### src/rtl/load_store_unit.sv
// Load/store unit: accepts one RV32I load or store request, validates funct3,
// alignment and address range, performs a single-cycle RAM access and returns
// an extended load result or an error code through a valid/ready response.
//
// Ports:
//   clk, resetn                 rising-edge clock, async active-low reset
//   req_valid/req_ready         request handshake (ready only in IDLE)
//   req_we, req_funct3          store/load select and access size/sign
//   req_addr, req_wdata         byte address and right-aligned store data
//   resp_valid/resp_ready       response handshake
//   resp_rdata, resp_err        extended load data, error code
//   mem_wr_*, mem_by_wlen       RAM write port (active in EXEC only)
//   mem_rd_*, mem_by_rlen       RAM read port (active in EXEC only)
//   mem_rd_data                 combinational RAM read data
module load_store_unit #(
  parameter logic [31:0] START_ADDRESS = 32'd0,
  parameter logic [31:0] STOP_ADDRESS  = 32'd1023
) (
  input  logic        clk,
  input  logic        resetn,
  input  logic        req_valid,
  output logic        req_ready,
  input  logic        req_we,
  input  logic [2:0]  req_funct3,
  input  logic [31:0] req_addr,
  input  logic [31:0] req_wdata,
  output logic        resp_valid,
  input  logic        resp_ready,
  output logic [31:0] resp_rdata,
  output logic [1:0]  resp_err,
  output logic [31:0] mem_wr_addr,
  output logic        mem_wr_en,
  output logic [31:0] mem_wr_data,
  output logic [1:0]  mem_by_wlen,
  output logic [31:0] mem_rd_addr,
  output logic        mem_rd_en,
  output logic [1:0]  mem_by_rlen,
  input  logic [31:0] mem_rd_data
);

  localparam logic [1:0] ERR_OK      = 2'b00;
  localparam logic [1:0] ERR_ILLEGAL = 2'b01;
  localparam logic [1:0] ERR_ALIGN   = 2'b10;
  localparam logic [1:0] ERR_RANGE   = 2'b11;

  typedef enum logic [1:0] {
    S_IDLE = 2'd0,
    S_EXEC = 2'd1,
    S_RESP = 2'd2
  } state_t;

  state_t      state_q, state_d;
  logic        we_q;
  logic [2:0]  f3_q;
  logic [31:0] addr_q;
  logic [31:0] wdata_q;
  logic [31:0] rdata_q;
  logic [1:0]  err_q;

  logic [1:0]  len_c;
  logic        illegal_c;
  logic        misaligned_c;
  logic        out_of_range_c;
  logic [32:0] last_c;
  logic [1:0]  err_c;
  logic [31:0] ext_c;

  // State register
  always_ff @(posedge clk or negedge resetn) begin
    if (!resetn) state_q <= S_IDLE;
    else         state_q <= state_d;
  end

  // Next-state logic
  always_comb begin
    state_d = state_q;
    case (state_q)
      S_IDLE:  if (req_valid)  state_d = S_EXEC;
      S_EXEC:                  state_d = S_RESP;
      S_RESP:  if (resp_ready) state_d = S_IDLE;
      default:                 state_d = S_IDLE;
    endcase
  end

  // Request decode; len_c doubles as (size - 1) for the range check
  always_comb begin
    case (f3_q[1:0])
      2'b01:   len_c = 2'b01;
      2'b10:   len_c = 2'b11;
      default: len_c = 2'b00;
    endcase
    if (we_q) illegal_c = f3_q[2] || (f3_q[1:0] == 2'b11);
    else      illegal_c = (f3_q[1:0] == 2'b11) || (f3_q[2] && f3_q[1]);
    misaligned_c = ((len_c == 2'b01) && addr_q[0]) ||
                   ((len_c == 2'b11) && (addr_q[1:0] != 2'b00));
    // 33-bit sum so that an access wrapping past 0xFFFFFFFF is out of range
    last_c = {1'b0, addr_q} + 33'(len_c);
    out_of_range_c = (addr_q < START_ADDRESS) || (last_c > {1'b0, STOP_ADDRESS});
    if (illegal_c)           err_c = ERR_ILLEGAL;
    else if (misaligned_c)   err_c = ERR_ALIGN;
    else if (out_of_range_c) err_c = ERR_RANGE;
    else                     err_c = ERR_OK;
  end

  // Load data extension
  always_comb begin
    case (f3_q)
      3'b000:  ext_c = {{24{mem_rd_data[7]}}, mem_rd_data[7:0]};
      3'b001:  ext_c = {{16{mem_rd_data[15]}}, mem_rd_data[15:0]};
      3'b100:  ext_c = {24'd0, mem_rd_data[7:0]};
      3'b101:  ext_c = {16'd0, mem_rd_data[15:0]};
      default: ext_c = mem_rd_data;
    endcase
  end

  // Output decode; memory strobes follow state so reset drops them at once
  always_comb begin
    req_ready   = 1'b0;
    resp_valid  = 1'b0;
    mem_wr_addr = 32'd0;
    mem_wr_en   = 1'b0;
    mem_wr_data = 32'd0;
    mem_by_wlen = 2'b00;
    mem_rd_addr = 32'd0;
    mem_rd_en   = 1'b0;
    mem_by_rlen = 2'b00;
    case (state_q)
      S_IDLE: req_ready = 1'b1;
      S_EXEC: begin
        if (err_c == ERR_OK) begin
          if (we_q) begin
            mem_wr_en   = 1'b1;
            mem_wr_addr = addr_q;
            mem_wr_data = wdata_q;
            mem_by_wlen = len_c;
          end else begin
            mem_rd_en   = 1'b1;
            mem_rd_addr = addr_q;
            mem_by_rlen = len_c;
          end
        end
      end
      S_RESP: resp_valid = 1'b1;
      default: ;
    endcase
  end

  assign resp_rdata = rdata_q;
  assign resp_err   = err_q;

  // Request capture in IDLE, result capture at the end of EXEC
  always_ff @(posedge clk or negedge resetn) begin
    if (!resetn) begin
      we_q    <= 1'b0;
      f3_q    <= 3'd0;
      addr_q  <= 32'd0;
      wdata_q <= 32'd0;
      rdata_q <= 32'd0;
      err_q   <= ERR_OK;
    end else begin
      if ((state_q == S_IDLE) && req_valid) begin
        we_q    <= req_we;
        f3_q    <= req_funct3;
        addr_q  <= req_addr;
        wdata_q <= req_wdata;
      end
      if (state_q == S_EXEC) begin
        err_q   <= err_c;
        rdata_q <= (!we_q && (err_c == ERR_OK)) ? ext_c : 32'd0;
      end
    end
  end

endmodule

### config.mk
export PLATFORM = asap7
export DESIGN_NAME = load_store_unit
export DESIGN_NICKNAME = d
export VERILOG_FILES = /design/src/rtl/load_store_unit.sv
export SDC_FILE = /design/constraint.sdc
export NUM_CORES = 1
export LEC_CHECK = 0
export BUFFER_PORTS_ARGS = -buffer_cell BUFx2_ASAP7_75t_R
export CORE_ASPECT_RATIO = 1.4
export CORE_MARGIN = 2
export CORE_UTILIZATION = 47
export CORNER = TC
export CTS_BUF_LIST = BUFx8_ASAP7_75t_R BUFx16f_ASAP7_75t_R
export DETAILED_ROUTE_END_ITERATION = 6
export GPL_ROUTABILITY_DRIVEN = 0
export HOLD_SLACK_MARGIN = 3.0
export PLACE_DENSITY = 0.87
export RECOVER_POWER = 100
export SYNTH_ARGS = -nofsm -noshare
export SYNTH_HDL_FRONTEND = slang
export SYNTH_SLANG_ARGS = --single-unit
### constraint.sdc
# times in ps, capacitances in fF
create_clock -name clk -period 510 [get_ports clk]
set_input_delay 76.5 -clock clk [delete_from_list [all_inputs] [get_ports clk]]
set_output_delay 76.5 -clock clk [all_outputs]
set_load 0.5 [all_outputs]
==> results of run 1 <==
flip-flops by register name, summed over array words and instances, names as in the netlist:
| register | count |
|---|---|
| wdata_q | 32 |
| we_q | 1 |
| f3_q | 3 |
| resp_err | 2 |
| addr_q | 32 |
| resp_rdata | 32 |
| state_q | 2 |
per-layer routing:
metal,vias up,wire length [µm],track usage
M1,2621,-,-
M2,3685,725,0.1704
M3,591,1092,0.1702
M4,173,288,0.03535
M5,2,256,0.05470
M6,2,0,0
M7,-,0,0
worst max-delay path, stage by stage (launching register included):
cell and delay [ps]:
DFFASRHQNx1 63, OR4x1 45, OR3x1 41, AO211x2 37
OR5x1 52, AO221x1 33, OR5x1 42, OR4x1 42
BUFx6f 28, BUFx12f 28, NOR2x2 11, BUFx3 17
worst max path at each step:
| stage | start | slack [ps] | cells after the start | endpoint |
|---|---|---|---|---|
| floorplan | addr_q[2] | -17 | 12 | mem_wr_addr[0] |
| global placement | addr_q[0] | -13 | 11 | mem_wr_addr[6] |
| detailed placement | addr_q[0] | -13 | 11 | mem_wr_addr[6] |
| CTS | addr_q[5] | -69 | 11 | mem_wr_data[31] |
| global route | addr_q[5] | -86 | 11 | mem_wr_data[13] |
| finish | addr_q[5] | -71 | 11 | mem_wr_addr[6] |
repair_timing:
action                                  in CTS  in global routing
endpoints found under the setup margin      58                 58
hold buffers                                 0                  0
resized for setup                           38                 15
setup buffers                                7                  1
pin swaps                                    3                  1
area by class of cell:
type                    instances  area (µm²)  share of cell area
clock inverters                 6       1.035            0.008868
tie cells                     148       6.474             0.05546
clock buffers                  10       1.750             0.01499
inverters                      54       2.406             0.02061
well taps                     118       3.441             0.02948
flip-flops and latches        104       39.42              0.3377
multi-input cells             381       39.63              0.3395
repair buffers                270       22.57              0.1934
power by group:
part | switching [W] | internal (W)
Combinational | 0.000264 | 0.000248
Clock | 0.0000908 | 0.0000743
Sequential | 0.0000846 | 0.000319
per-stage QoR:
stage / hold WS, ps / area (µm²) / total power [W] / setup slack, ps / utilization
global route: 35.74 / 116.7 / 0.001118 / -86.04 / 0.6341
detailed placement: 68.21 / 111.7 / 0.0009069 / -13.45 / 0.6065
floorplan: 55.34 / 95.35 / 0.0007977 / -16.61 / -
global placement: 67.52 / 111.7 / 0.0008992 / -13.46 / 0.6065
CTS: 36.27 / 116.0 / 0.001077 / -69.36 / 0.6302
finish: 37.68 / 116.7 / 0.001081 / -70.87 / 0.6341
cells by family (layout without fill, tap and decap cells):
| group | Yosys count | in the layout | synth area share |
|---|---|---|---|
| AND/OR/NAND/NOR | 211 | 211 | 0.2432 |
| other | 2 | 148 | 0.0009844 |
| flip-flops | 104 | 104 | 0.4436 |
| buffers and inverters | 146 | 340 | 0.1122 |
| AO/OA/AOI/OAI | 162 | 162 | 0.1856 |
| XOR/XNOR | 8 | 8 | 0.01444 |
placed cells by master (no fill, tap or decap), drive strengths merged, types with 3 or more instances in the layout:
| cell type | n |
|---|---|
| BUF | 280 |
| NOR2 | 132 |
| DFFASRHQN | 104 |
| TIEHI | 104 |
| AO21 | 102 |
| INV | 58 |
| TIELO | 44 |
| AO32 | 33 |
| OR4 | 21 |
| OR3 | 15 |
| AND2 | 9 |
| OR5 | 8 |
| AND4 | 6 |
| OR2 | 6 |
| OAI21 | 6 |
| OA21 | 5 |
| XNOR2 | 5 |
| AND3 | 5 |
| NAND2 | 5 |
| AOI211 | 3 |
| AOI21 | 3 |
| AO22 | 3 |
| XOR2 | 3 |
==> results.md, run 1 <==
- Reg2Reg Depth: 6
- Initial Util: 0.4827
- CTS Sinks: 104
- N_diodes: 0
- Final worst slack: -70.87 ps
- Fmax: 1722 MHz
- Final HPWL DP: 1875 µm
- PwrDens: 9263 nW/µm²
- # DRC: 0
- Status: complete, but fails checks
- Post-synthesis sequential area ratio: 0.4436
- Latest clock arrival within the worst-skew pair: 57 ps
- Placeable Area: 184.1 µm²
- Critical Path Start Type: flop
- Ys flop type: DFFASRHQNx1
- GRT Resource Usage Total: 0.08718
- Slack of the worst reg-to-reg path: -5 ps
- First DRT Iteration DRCs: 182
- RSZ-0062 raised after global routing: yes
- Mapped Cells: 633
- Max_slew headroom: -0.1137
- Fraction of registers with async set or reset after synthesis: 1.000
- Full die area: 316.6 µm²
- Type of the tightest min-delay check: in2reg
- R2R Path End: addr_q[27]
- Synth warn: 1
- First-pass GRT wire length: 3567 µm
- FILL cells: 932
- Post-synth top area share: 0.4436
- Yosys top cell by area: DFFASRHQNx1
- Synth Cell Area: 88.87 µm²
- Vias in the first global route: 6629
- GRT Residual Overflow: 0
- Num CTS Buffers: 9
- Worst EP required: 434 ps
- WP data arrival: 504 ps
- Hold path cells: 2
- Port Buffers: 197
- Ports: 242
- Static leakage: 89.01 nW
- Skew final: 4.643 ps
- Synth area leaders: DFFASRHQNx1 44%, AO21x1 10%, NOR2x1 9.2%, BUFx2 6.8%, NOR2x2 6.4%
- Site Rows: 59
- Critical R2R Launch: state_q[1]
- Area delta synth->final: 31.35%
- Htree depth: 3
- Die X-Extent: 15.62 µm
- Detailed-route via count: 7074
- Failing checks: max-slew violations, negative setup slack
- Critical path class: reg2out
- First-pass DRT Iterations: 3
- Crit end category: output port
- Largest net degree at the start of global routing: 138
- Root buffer cell: BUFx8
- Post-Place Cells: 1065
- Most frequent cells after synthesis: 104 x DFFASRHQNx1, 102 x AO21x1, 93 x NOR2x1
- Routed vias/inst: 6.484
- Worst-margin pin slew: 356.4 ps
- Hold Path Origin: req_addr[17]
- Final cell count without fillers: 1091
- # nets final: 1072
- Synth Area per Inst: 0.1404 µm²
- Die height: 20.27 µm
- Post-route minimum period: 580.9 ps
- Hold EP: addr_q[17]
- Cell with the most instances after synthesis: DFFASRHQNx1
- Drt total wl: 2363 µm
- Setup-failing EPs final: 70
- Max clock buf depth: 2
- Clock Pin Slew Worst Setup and Hold Paths: 22 ps
- CP Max Fanout: 8
- Final max-slew violation count: 76
- Fin crit share: 1.139
- VDD IR-drop max: 2535 µV
- CTS tree: built
- Hold Fails Final Rpt: 0
- Share of cells above drive strength 1: 0.3720
- Final ANT Viol Nets: 0
- # Max-Cap Violations: 0
- Routed wire per std cell: 2.166 µm
- Setup TNS: -3883 ps
- Cell variety after synth: 38
- Register bit total from synthesis: 104
Note: power is estimated with default switching activity, not from simulation.
==> run 2, diff against run 1 <==
Settings changed: SKIP_CTS_REPAIR_TIMING from default to 1.
==> results.md, run 2 (synthesis results as in run 1) <==
- Root buffer cell: BUFx8
- Vias in the first global route: 6576
- Num CTS Buffers: 9
- Worst path max stage delay: 63 ps
- Worst EP required: 434 ps
- Commonest non-fill, non-tap cell in the layout: BUFx2
- Max_slew headroom: -0.08927
- First DRT Iteration DRCs: 162
- Skew final: 4.645 ps
- Detailed-route via count: 7051
- Most frequent cells in the layout: 199 x BUFx2, 104 x DFFASRHQNx1, 104 x TIEHIx1
- Crit end category: output port
- Routed vias/inst: 6.463
- Initial Util: 0.4827
- Critical R2R Launch: state_q[1]
- WP data arrival: 503 ps
- Latest clock arrival within the worst-skew pair: 57 ps
- Setup-failing EPs final: 58
- Drt total wl: 2347 µm
- Critical path class: reg2out
- Htree depth: 3
- CP Max Fanout: 8
- Final HPWL DP: 1875 µm
- Slack of the worst reg-to-reg path: 5 ps
- VDD IR-drop max: 2488 µV
- Max clock buf depth: 2
- R2R Path End: addr_q[27]
- Fmax: 1725 MHz
- First-pass GRT wire length: 3531 µm
- Die X-Extent: 15.62 µm
- N_diodes: 0
- CTS Sinks: 104
- First-pass DRT Iterations: 3
- Largest delay share family, worst path: simple AND/OR/NAND/NOR gates
- Port Buffers: 197
- Ports: 242
- Final worst slack: -69.66 ps
- Crit path depth: 12
- Placeable Area: 184.1 µm²
- Most frequent CP cell: OR4x1
- Hold Fails Final Rpt: 0
- Site Rows: 59
- Area delta synth->final: 30.71%
- CTS tree: built
- Status: complete, but fails checks
- Crit. Startpoint: addr_q[5]
- Type of the tightest min-delay check: in2reg
- GRT Resource Usage Total: 0.08636
- Final design utilization: 0.6310
- Post-route minimum period: 579.7 ps
- Share of cells above drive strength 1: 0.3720
- # Max-Cap Violations: 0
- Routed wire per std cell: 2.151 µm
- CP max stage cell: DFFASRHQNx1
- Failing checks: max-slew violations, negative setup slack
- Buf/Inv on CP: 4
- Die height: 20.27 µm
- FILL cells: 961
- Full die area: 316.6 µm²
- Hold EP: wdata_q[20]
- Final ANT Viol Nets: 0
- Hold Path Origin: req_wdata[20]
- Final max-slew violation count: 76
- Critical Path Start Type: flop
- Static leakage: 86.19 nW
- Largest net degree at the start of global routing: 138
- Crit path cell chain: OR4x1, OR3x2, BUFx3, AOI211x1, XNOR2x2, AO221x1, OR5x1, OR4x1, BUFx6f, BUFx12f, NOR2x2, BUFx2
- RSZ-0062 raised after global routing: yes
- Hold path cells: 2
- # DRC: 0
- # nets final: 1072
- PwrDens: 9288 nW/µm²
- Post-place setup slack: -13.45 ps
- Reg2Reg Depth: 6
- Clock Pin Slew Worst Setup and Hold Paths: 25 ps
- GRT Residual Overflow: 0
- Fin crit share: 1.137
- Worst-margin pin slew: 348.6 ps
[run 2: final cells by class]
| cell class | instances | area [µm²] | area share |
|---|---|---|---|
| Tap cell | 118 | 3.441 | 0.02962 |
| Timing Repair Buffer | 269 | 21.86 | 0.1882 |
| Tie cell | 148 | 6.474 | 0.05573 |
| Multi-Input combinational cell | 382 | 39.77 | 0.3424 |
| Clock buffer | 10 | 1.750 | 0.01506 |
| Inverter | 54 | 2.406 | 0.02071 |
| Clock inverter | 6 | 1.035 | 0.008912 |
| Sequential cell | 104 | 39.42 | 0.3394 |
[run 2: metal layers]
layer | global-route usage | vias up | part of all wire | routed length [µm]
M1 | - | 2624 | - | -
M2 | 0.1687 | 3678 | 0.31 | 722
M3 | 0.1681 | 574 | 0.46 | 1084
M4 | 0.03485 | 167 | 0.12 | 280
M5 | 0.05521 | 4 | 0.11 | 258
M6 | 0 | 4 | 0 | 0
M7 | 0 | - | 0 | 0
[run 2: power by group]
group	switching, W	internal (W)	total (W)
clock	0.0000906	0.0000743	0.000165
sequential	0.0000840	0.000319	0.000403
combinational	0.000263	0.000247	0.000510
total	0.000438	0.000641	0.00108
[run 2: through the flow]
stage               setup TNS (ps)  cell area, µm²  hold WS (ps)  cells  total power [W]
global route                 -4654           116.2         35.13   1091         0.001116
finish                       -3782           116.2         36.59   1091         0.001079
floorplan                   -703.9           95.35         55.34    779        0.0007977
CTS                          -4142           114.4         36.27   1081         0.001070
detailed placement          -566.2           111.7         68.21   1065        0.0009069
global placement            -592.6           111.7         67.52   1065        0.0008992
[run 2: how the worst max path moves through the flow]
stage / endpoint / slack [ps]
4_1_cts: mem_wr_addr[6] / -76
3_3_place_gp: mem_wr_addr[6] / -13
6_report: mem_wr_addr[6] / -70
2_1_floorplan: mem_wr_addr[0] / -17
3_5_place_dp: mem_wr_addr[6] / -13
5_1_grt: mem_wr_data[13] / -85
[run 2: worst reg2reg max path, stage delays in order, from the launching register on]
cell and delay (ps):
DFFASRHQNx1 75, AND3x1 31, BUFx2 20, BUFx2 133
BUFx3 146, NOR2x1 68, AO21x1 28
==> run 3, diff against run 2 <==
Settings changed: CELL_PAD_IN_SITES_DETAIL_PLACEMENT from default to 1, CELL_PAD_IN_SITES_GLOBAL_PLACEMENT from default to 2, CORE_UTILIZATION 47 to 29, PLACE_DENSITY 0.87 to 0.86.
==> results.md, run 3 (synthesis results as in run 1) <==
- PwrDens: 9227 nW/µm²
- Full die area: 464.4 µm²
- Final ANT Viol Nets: 0
- VDD IR-drop max: 2275 µV
- Worst EP required: 434 ps
- N_diodes: 0
- Post-Place Cells: 1106
- Max_slew headroom: -0.1546
- First DRT Iteration DRCs: 177
- Most frequent cells in the layout: 186 x BUFx2, 104 x DFFASRHQNx1, 104 x TIEHIx1
- Largest net degree at the start of global routing: 72
- Drt total wl: 2653 µm
- Fmax: 1713 MHz
- Ports: 242
- Worst-margin pin slew: 369.5 ps
- Static leakage: 85.29 nW
- # nets final: 1073
- Crit end category: output port
- Die height: 24.71 µm
- Critical Path Start Type: flop
- GRT M4 Usage: 0.04519
- Latest clock arrival within the worst-skew pair: 58 ps
- Htree depth: 3
- WP data arrival: 507 ps
- Root buffer cell: BUFx8
- Post-route minimum period: 583.8 ps
- CP Max Fanout: 10
- Num CTS Buffers: 9
- Placeable Area: 302.5 µm²
- GRT Max-Usage Layer: M2
- Final HPWL DP: 2136 µm
- Buf/Inv on CP: 3
- Routed vias/inst: 6.164
- Routed wire per std cell: 2.358 µm
- Max clock buf depth: 2
- Skew final: 3.683 ps
- CTS Sinks: 104
- Initial Util: 0.2938
- Detailed-route via count: 6934
- CP max stage cell: DFFASRHQNx1
- Final cell count without fillers: 1125
- Setup TNS: -3970 ps
- # DRC: 0
- GRT Residual Overflow: 0
- First-pass GRT wire length: 3930 µm
- M3 Use GR: 0.1265
- Final design utilization: 0.3852
- Area delta synth->final: 31.14%
- Clock Pin Slew Worst Setup and Hold Paths: 21 ps
- First-pass DRT Iterations: 4
- Critical path class: reg2out
- # Max-Cap Violations: 0
- Hold Fails Final Rpt: 0
- Site Rows: 76
- Final max-slew violation count: 72
- Die X-Extent: 18.79 µm
- Status: complete, but fails checks
- Commonest non-fill, non-tap cell in the layout: BUFx2
- Setup-failing EPs final: 58
- Fin crit share: 1.145
- GR Layer Usage M2: 0.1276
- Largest delay share family, worst path: simple AND/OR/NAND/NOR gates
- Failing checks: max-slew violations, negative setup slack
- Port Buffers: 197
- RSZ-0062 raised after global routing: yes
- CTS tree: built
- Vias in the first global route: 6732
- Share of cells above drive strength 1: 0.3690
- Type of the tightest min-delay check: in2reg
- Final worst slack: -73.79 ps
- Worst path max stage delay: 64 ps
- Crit path cell chain: OR4x1, OR3x1, AO211x2, OR5x1, XOR2x2, OR5x1, OR4x1, BUFx6f, BUFx6f, NOR2x2, BUFx2
- GRT Resource Usage Total: 0.06829
[run 3: cell types whose count changed in the layout (fill, tap and decap cells not counted), sizes merged]
cell | previous run | this run
AO211 | 2 | 1
INV | 58 | 57
BUF | 279 | 281
[run 3: report_power, final]
part / internal (W) / total, W / switching [W]
clock: 0.0000724 / 0.000162 / 0.0000892
combinational: 0.000245 / 0.000511 / 0.000266
sequential: 0.000320 / 0.000403 / 0.0000828
total: 0.000637 / 0.00108 / 0.000438
[run 3: metrics by stage]
| step | setup slack (ps) | total power, W | hold WS (ps) | instance area, µm² |
|---|---|---|---|---|
| 2_1_floorplan | -16.61 | 0.0007977 | 55.34 | 95.35 |
| 4_1_cts | -78.15 | 0.001083 | 33.64 | 116.0 |
| 3_3_place_gp | -3.914 | 0.0009144 | 67.46 | 113.4 |
| 6_report | -73.79 | 0.001075 | 35.79 | 116.5 |
| 5_1_grt | -90.12 | 0.001121 | 31.44 | 116.5 |
| 3_5_place_dp | -9.087 | 0.0009206 | 68.12 | 113.4 |
[run 3: final timing paths]
check	startpoint	endpoint	slack, ps	cells past startpoint
worst max register to register	addr_q[3]	resp_rdata[14]	27	10
worst min register to register	resp_rdata[27]	resp_rdata[27]	67	2
worst min-delay path	req_wdata[27]	wdata_q[27]	36	2
min in group asynchronous	resetn	resp_rdata[9]	73	1
max in group asynchronous	resetn	wdata_q[0]	247	2
worst max-delay path	addr_q[3]	mem_wr_data[29]	-74	11
[run 3: per-layer routing]
layer	share of wire	wire [µm]
M4	0.13	355
M2	0.33	884
M7	0	0
M5	0.077	204
M6	0	0
M3	0.46	1208
[run 3: layout make-up]
type,count,area [µm²]
Tap cell,152,4.432
Clock inverter,5,0.8894
Timing Repair Buffer,271,21.78
Clock buffer,10,1.750
Tie cell,148,6.474
Fill cell,1915,186.0
Multi-Input combinational cell,381,39.38
Sequential cell,104,39.42
Inverter,54,2.406
